===== config.mk =====
export PLATFORM = ihp-sg13g2
export DESIGN_NAME = punch_card_reader_flat
export DESIGN_NICKNAME = d
export VERILOG_FILES = /design/src/rtl/punch_card_reader_if.sv /design/src/rtl/punch_card_reader.sv /design/src/flat_wrapper.sv
export SDC_FILE = /design/constraint.sdc
export NUM_CORES = 2
export LEC_CHECK = 0
export ABC_AREA = 1
export BUFFER_PORTS_ARGS = -buffer_cell sg13g2_buf_2
export CAP_MARGIN = 20
export CORE_MARGIN = 25
export CORE_UTILIZATION = 45
export DETAILED_ROUTE_END_ITERATION = 12
export SKIP_CTS_REPAIR_TIMING = 1
export SYNTH_ARGS = -nofsm -noshare
export SYNTH_HDL_FRONTEND = slang
export SYNTH_SLANG_ARGS = --single-unit

===== constraint.sdc =====
create_clock -name clk -period 3.7 [get_ports clk]
set_input_delay 0.555 -clock clk [delete_from_list [all_inputs] [get_ports clk]]
set_output_delay 0.555 -clock clk [all_outputs]
set_load 0.02 [all_outputs]

===== src/rtl/punch_card_reader_if.sv =====
// Card stream handshake between the deck reader (master) and the drum/adder logic (slave).
interface punch_card_reader_if #(
    parameter int CW     = 20,
    parameter int ADDR_W = 4
);
    logic              card_valid;
    logic              card_ready;
    logic [CW-1:0]     card_data;
    logic [ADDR_W-1:0] card_idx;
    logic              card_last;

    modport master (
        output card_valid,
        output card_data,
        output card_idx,
        output card_last,
        input  card_ready
    );

    modport slave (
        input  card_valid,
        input  card_data,
        input  card_idx,
        input  card_last,
        output card_ready
    );
endinterface


===== src/rtl/punch_card_reader.sv =====
// Writable punch-card deck store: NUM_DECKS decks of DEPTH BCD cards (4'hF = unpunched),
// streaming one selected deck card-by-card to the drum/adder logic over valid/ready.
module punch_card_reader #(
    parameter int DIGITS    = 5,
    parameter int DEPTH     = 15,
    parameter int NUM_DECKS = 8,
    parameter int DECK_W    = (NUM_DECKS > 1) ? $clog2(NUM_DECKS) : 1,
    parameter int ADDR_W    = (DEPTH > 1) ? $clog2(DEPTH) : 1
) (
    input  logic                  clk,
    input  logic                  reset_n,
    input  logic                  wr_en,
    input  logic [DECK_W-1:0]     wr_deck,
    input  logic [ADDR_W-1:0]     wr_addr,
    input  logic [4*DIGITS-1:0]   wr_data,
    input  logic                  start,
    input  logic [DECK_W-1:0]     deck_sel,
    input  logic                  stop_on_blank,
    input  logic                  abort,
    output logic                  busy,
    output logic                  done,
    output logic                  err,
    punch_card_reader_if.master   card
);
    localparam int CW      = 4 * DIGITS;
    localparam int WORDS   = NUM_DECKS * DEPTH;
    localparam int MEM_W   = (WORDS > 1) ? $clog2(WORDS) : 1;
    localparam int WIDE_W  = DECK_W + ADDR_W;
    localparam int DECK_WP = DECK_W + 1;
    localparam int ADDR_WP = ADDR_W + 1;

    localparam logic [CW-1:0]      BLANK_CARD = {CW{1'b1}};
    localparam logic [ADDR_W-1:0]  LAST_IDX   = ADDR_W'(DEPTH - 1);
    localparam logic [ADDR_W-1:0]  FIRST_IDX  = {ADDR_W{1'b0}};
    localparam logic [DECK_W:0]    DECK_LIMIT = DECK_WP'(NUM_DECKS);
    localparam logic [ADDR_W:0]    ADDR_LIMIT = ADDR_WP'(DEPTH);

    typedef enum logic [1:0] {
        ST_IDLE    = 2'd0,
        ST_FETCH   = 2'd1,
        ST_PRESENT = 2'd2,
        ST_BLANK   = 2'd3
    } state_t;

    function automatic logic [MEM_W-1:0] word_addr(input logic [DECK_W-1:0] deck,
                                                   input logic [ADDR_W-1:0] idx);
        logic [WIDE_W-1:0] wide;
        wide = WIDE_W'(deck) * WIDE_W'(DEPTH) + WIDE_W'(idx);
        return MEM_W'(wide);
    endfunction

    // Power-up contents are all unpunched; reset deliberately leaves the decks alone.
    logic [CW-1:0] mem_r [WORDS] = '{default: BLANK_CARD};

    state_t            state_r;
    logic [DECK_W-1:0] deck_r;
    logic              stop_r;
    logic [ADDR_W-1:0] idx_r;
    logic [CW-1:0]     data_r;
    logic              valid_r;
    logic              last_r;
    logic              busy_r;
    logic              done_r;
    logic              err_r;

    logic              wr_hit_s;
    logic [MEM_W-1:0]  wr_word_s;
    logic [MEM_W-1:0]  rd_word_addr_s;
    logic [CW-1:0]     rd_word_s;
    logic              deck_ok_s;
    logic              blank_s;

    assign wr_hit_s       = wr_en && ({1'b0, wr_deck} < DECK_LIMIT) && ({1'b0, wr_addr} < ADDR_LIMIT);
    assign wr_word_s      = word_addr(wr_deck, wr_addr);
    assign rd_word_addr_s = word_addr(deck_r, idx_r);
    assign rd_word_s      = mem_r[rd_word_addr_s];
    assign deck_ok_s      = ({1'b0, deck_sel} < DECK_LIMIT);
    assign blank_s        = stop_r && (rd_word_s == BLANK_CARD);

    // Card store write port; a fetch on the same edge still captures the previous word.
    always_ff @(posedge clk) begin
        if (wr_hit_s) begin
            mem_r[wr_word_s] <= wr_data;
        end
    end

    // Sequencer: start -> fetch -> present (or blank) -> next card / finish.
    always_ff @(posedge clk) begin
        if (!reset_n) begin
            state_r <= ST_IDLE;
            deck_r  <= {DECK_W{1'b0}};
            stop_r  <= 1'b0;
            idx_r   <= FIRST_IDX;
            data_r  <= BLANK_CARD;
            valid_r <= 1'b0;
            last_r  <= 1'b0;
            busy_r  <= 1'b0;
            done_r  <= 1'b0;
            err_r   <= 1'b0;
        end else begin
            done_r <= 1'b0;
            err_r  <= 1'b0;
            if (abort && (state_r != ST_IDLE)) begin
                // An aborted card counts as not consumed even if ready was high.
                state_r <= ST_IDLE;
                valid_r <= 1'b0;
                last_r  <= 1'b0;
                busy_r  <= 1'b0;
            end else begin
                case (state_r)
                    ST_IDLE: begin
                        if (start && deck_ok_s) begin
                            deck_r  <= deck_sel;
                            stop_r  <= stop_on_blank;
                            idx_r   <= FIRST_IDX;
                            busy_r  <= 1'b1;
                            state_r <= ST_FETCH;
                        end else if (start) begin
                            err_r <= 1'b1;
                        end
                    end
                    ST_FETCH: begin
                        data_r  <= rd_word_s;
                        valid_r <= !blank_s;
                        last_r  <= !blank_s && (idx_r == LAST_IDX);
                        state_r <= ST_PRESENT;
                    end
                    ST_PRESENT: begin
                        if (!valid_r) begin
                            done_r  <= 1'b1;
                            state_r <= ST_BLANK;
                        end else if (card.card_ready) begin
                            valid_r <= 1'b0;
                            last_r  <= 1'b0;
                            if (idx_r == LAST_IDX) begin
                                done_r  <= 1'b1;
                                busy_r  <= 1'b0;
                                state_r <= ST_IDLE;
                            end else begin
                                idx_r   <= idx_r + ADDR_W'(1);
                                state_r <= ST_FETCH;
                            end
                        end
                    end
                    ST_BLANK: begin
                        busy_r  <= 1'b0;
                        state_r <= ST_IDLE;
                    end
                    default: begin
                        valid_r <= 1'b0;
                        last_r  <= 1'b0;
                        busy_r  <= 1'b0;
                        state_r <= ST_IDLE;
                    end
                endcase
            end
        end
    end

    assign card.card_valid = valid_r;
    assign card.card_data  = data_r;
    assign card.card_idx   = idx_r;
    assign card.card_last  = last_r;
    assign busy            = busy_r;
    assign done            = done_r;
    assign err             = err_r;
endmodule


===== src/flat_wrapper.sv =====
// flat-port wrapper written by rule: the top's interface ports become plain ports
module punch_card_reader_flat 
#(
    parameter int DIGITS    = 5,
    parameter int DEPTH     = 15,
    parameter int NUM_DECKS = 8,
    parameter int DECK_W    = (NUM_DECKS > 1) ? $clog2(NUM_DECKS) : 1,
    parameter int ADDR_W    = (DEPTH > 1) ? $clog2(DEPTH) : 1
)
  (clk, reset_n, wr_en, wr_deck, wr_addr, wr_data, start, deck_sel, stop_on_blank, abort, busy, done, err, card_card_valid, card_card_data, card_card_idx, card_card_last, card_card_ready);
  punch_card_reader_if #(.ADDR_W(ADDR_W)) card_i ();
  input  logic clk;
  input  logic reset_n;
  input  logic wr_en;
  input  logic [DECK_W-1:0] wr_deck;
  input  logic [ADDR_W-1:0] wr_addr;
  input  logic [4*DIGITS-1:0] wr_data;
  input  logic start;
  input  logic [DECK_W-1:0] deck_sel;
  input  logic stop_on_blank;
  input  logic abort;
  output logic busy;
  output logic done;
  output logic err;
  output wire logic [$bits(card_i.card_valid)-1:0] card_card_valid;
  output wire logic [$bits(card_i.card_data)-1:0] card_card_data;
  output wire logic [$bits(card_i.card_idx)-1:0] card_card_idx;
  output wire logic [$bits(card_i.card_last)-1:0] card_card_last;
  input wire logic [$bits(card_i.card_ready)-1:0] card_card_ready;
  assign card_card_valid = card_i.card_valid;
  assign card_card_data = card_i.card_data;
  assign card_card_idx = card_i.card_idx;
  assign card_card_last = card_i.card_last;
  assign card_i.card_ready = card_card_ready;
  punch_card_reader #(.DIGITS(DIGITS), .DEPTH(DEPTH), .NUM_DECKS(NUM_DECKS), .DECK_W(DECK_W), .ADDR_W(ADDR_W)) u_core (.clk(clk), .reset_n(reset_n), .wr_en(wr_en), .wr_deck(wr_deck), .wr_addr(wr_addr), .wr_data(wr_data), .start(start), .deck_sel(deck_sel), .stop_on_blank(stop_on_blank), .abort(abort), .busy(busy), .done(done), .err(err), .card(card_i));
endmodule

==> qor.yml <==
synthDistinctLibCells: 33
violations: "max-fanout violations"
grt_start_max_net_pins: 9
wl_metal4_mm: 22.44
run_status: "complete, but fails checks"
globalRouteOverflowTotal: 0
hold_viol: 0
cp-end-kind: "flop"
tap-cell-count: 0
remaining_drc_errors: 0
finalWeightedCongestion: 0.4962
cts_tree: "done"
drv_fanout: 3
p_clk_share_pct: 25.0
yosysWarnings: 1
required_ns: 4.03
cts.htree.levels: 6
fmax_ghz: 0.2840
swShare_pct: 27.51
p_leak_uw: 16.96
areaGrowthSynthToFinish_pct: 14.09
antenna_found_initial: 8
clk_latency_ns: 0.46
relSlewSlack_pct: 65.29
grt_pass1_vias: 101200
start_kind: "flop"
die_area_sq_um: 587400
power_frac_comb_pct: 26.0
vias: 102800
synth_seq_area_share_pct: 51.62
setup_viol: 0
wl_metal2_mm: 254.6
cts_max_path_buffers: 4
metal3_length_mm: 244.2
path_class: "reg -> reg"
io_pins: 66
io_buffers: 64
core_sq_um: 511300
crit_path_max_fanout: 8
fin_crit_sh_pct: 95.16
powerDensity_nw_per_um2: 360.7
hold_path_depth: 2
dp_hpwl_mm: 406.5
die_h_um: 766.5
min_period_ns: 3.521
fin_nets: 17840
power_switching_uw: 26160
cts_buffers: 378
cts.sinks: 2434
holdWs_ns: 0.2813
holdCritPathClass: "reg -> reg"
critPathMaxStageDelay_ns: 0.32
rsz0062_at_grt: "no"
ant_nets: 0
post_drt_wl_per_cell_um: 29.32
synth_area_sq_um: 231000
syn_inst: 14070
crit_slowest_cell: "nand3_1"
critPathMostFrequentCell: "nand3_1"
p_seq_share_pct: 49.0
die_w_um: 766.5
clockRootBuffer: "buf_16"
drive_above_1_share_pct: 8.320
synth_seq_cells: 2434
irDropWorstVdd_mv: 17.91
max-cap-violations: 0
drtIter0Drc: 6123
tightest_slew_ns: 0.8704
drt_wl_total_mm: 522.6
placementRows: 189
setup_tns_ns: 0
intPower_uw: 68890
ff2ff_path_depth: 28
initial_core_util_pct: 45.18
vias_per_cell: 5.768
slew_violations: 0
grt_pass1_wl_mm: 755.6
drt-pass1-iter-count: 5
synth_area_per_cell_sq_um: 16.42
critical_path_arrival_ns: 3.86
fin_skew_ns: 0.01735
clkSlewWorstSetupHoldPaths_ns: 0.03
grt_usage_pct: 10.98
==> sequential cells by signal, indices dropped and copies added, names as in the netlist <==
register / cells
u_core.card.card_last: 1
u_core.card.card_idx: 4
u_core.state_r: 2
u_core.mem_r: 2400
u_core.done: 1
u_core.stop_r: 1
u_core.deck_r: 3
u_core.busy: 1
u_core.card.card_data: 20
u_core.card.card_valid: 1
==> worst max-delay path: cells and delay by family, from the launching register on <==
kind,cells,cell delay (ns)
AOI/OAI and AO/OA,3,0.28
and+or+nand+nor,16,1.74
DFF,1,0.24
buffers and inverters,9,1.11
==> final cells by class <==
cell class | count | area, sq um
Fill cell | 28950 | 247800
Sequential cell | 2434 | 119200
Multi-Input combinational cell | 10060 | 87380
Timing Repair Buffer | 2392 | 20730
Clock buffer | 394 | 17870
Tie cell | 2435 | 17670
Inverter | 101 | 587.9
Antenna cell | 11 | 59.88
==> cells in the final DEF (no fill, tap or decap), types with 2 or more instances in the layout <==
| master | count |
|---|---|
| nand2_1 | 2870 |
| dfrbpq_1 | 2432 |
| nor3_1 | 9 |
| nor2b_1 | 116 |
| buf_4 | 180 |
| nor2_1 | 376 |
| nand3_1 | 286 |
| nand2_2 | 440 |
| nand3b_1 | 5 |
| buf_1 | 1777 |
| nor4_1 | 2 |
| inv_1 | 90 |
| buf_2 | 349 |
| inv_4 | 2 |
| o21ai_1 | 4147 |
| dfrbpq_2 | 2 |
| a21oi_1 | 176 |
| nand2b_1 | 1474 |
| mux2_1 | 116 |
| buf_8 | 85 |
| nor2b_2 | 12 |
| xnor2_1 | 10 |
| a21oi_2 | 4 |
| a22oi_1 | 3 |
| xor2_1 | 4 |
| inv_2 | 8 |
| antennanp | 11 |
| tiehi | 2434 |
| buf_16 | 395 |
| nor2_2 | 4 |
==> cells in the mapped netlist <==
| master | n | share of area [%] |
|---|---|---|
| nor2b_1 | 116 | 0.46 |
| nand2_1 | 2873 | 9.0 |
| buf_1 | 337 | 1.1 |
| nand3_1 | 286 | 1.1 |
| nor3_1 | 9 | 0.035 |
| tielo | 1 | 0.0031 |
| nor4_1 | 2 | 0.0094 |
| buf_8 | 619 | 6.3 |
| inv_4 | 2 | 0.0094 |
| xnor2_1 | 10 | 0.063 |
| nor2_1 | 378 | 1.2 |
| inv_1 | 90 | 0.21 |
| mux2_1 | 116 | 0.91 |
| inv_2 | 8 | 0.025 |
| nand2b_1 | 1474 | 5.8 |
| buf_16 | 7 | 0.14 |
| o21ai_1 | 4147 | 16 |
| and3_1 | 1 | 0.0055 |
| tiehi | 1 | 0.0031 |
| nand2_2 | 437 | 2.1 |
| nand4_1 | 1 | 0.0047 |
| nor2_2 | 2 | 0.0094 |
| a21oi_1 | 176 | 0.69 |
| inv_8 | 1 | 0.0079 |
| buf_2 | 178 | 0.70 |
| dfrbpq_1 | 2434 | 52 |
| xor2_1 | 4 | 0.025 |
| a22oi_1 | 3 | 0.014 |
| and2_1 | 1 | 0.0039 |
| buf_4 | 331 | 2.1 |
| nand3b_1 | 5 | 0.027 |
| a21oi_2 | 4 | 0.025 |
| nor2b_2 | 12 | 0.066 |
==> power groups by stage <==
stage | Sequential, uW | Combinational, uW | Clock [uW]
2_1_floorplan | 46200 | 17200 | 0
3_3_place_gp | 46700 | 24000 | 0
3_5_place_dp | 46800 | 24300 | 0
4_1_cts | 46500 | 24400 | 23700
5_1_grt | 47000 | 27300 | 24700
6_report | 46600 | 24700 | 23700
==> cells by family (layout without fill, tap and decap cells) <==
| family | after synthesis | in the layout | share of synthesized area (%) |
|---|---|---|---|
| flip-flops | 2434 | 2434 | 51.62 |
| multiplexers | 116 | 116 | 0.9112 |
| AND/OR/NAND/NOR | 5597 | 5597 | 19.80 |
| buffers and inverters | 1573 | 2887 | 10.55 |
| other | 2 | 2446 | 0.006284 |
| XOR/XNOR | 14 | 14 | 0.08798 |
| AO/OA/AOI/OAI | 4330 | 4330 | 17.02 |
==> metal layers <==
| metal | global-route usage, % | up-vias | share of wire, % |
|---|---|---|---|
| Metal5 | 0.06198 | - | 0.25 |
| Metal4 | 0.3938 | 38 | 4.3 |
| Metal3 | 18.95 | 2411 | 47 |
| Metal2 | 25.00 | 46980 | 49 |
| Metal1 | - | 53370 | - |
==> through the flow <==
stage / total power, uW / area (sq um) / cells / utilization (%) / worst slack [ns]
final: 95060 / 263500 / 17820 / 51.54 / 0.1792
after global routing: 98940 / 263500 / 17810 / 51.53 / 0.01975
after CTS: 94670 / 263400 / 17810 / 51.51 / 0.03392
after detailed placement: 71090 / 245500 / 17410 / 48.01 / 0.05261
after global placement: 70700 / 245500 / 17410 / 48.01 / 0.02270
after floorplan: 63390 / 248600 / 16500 / - / 1.271
==> worst paths after layout <==
path,start,end,slack [ns]
worst min register to register,u_core.mem_r[14][5],u_core.mem_r[14][5],0.28
worst max-delay path,u_core.deck_r[1],u_core.card.card_valid,0.18
worst max register to register,u_core.deck_r[1],u_core.card.card_valid,0.18
worst min-delay path,u_core.mem_r[14][5],u_core.mem_r[14][5],0.28
Note: power is estimated with default switching activity, not from simulation.
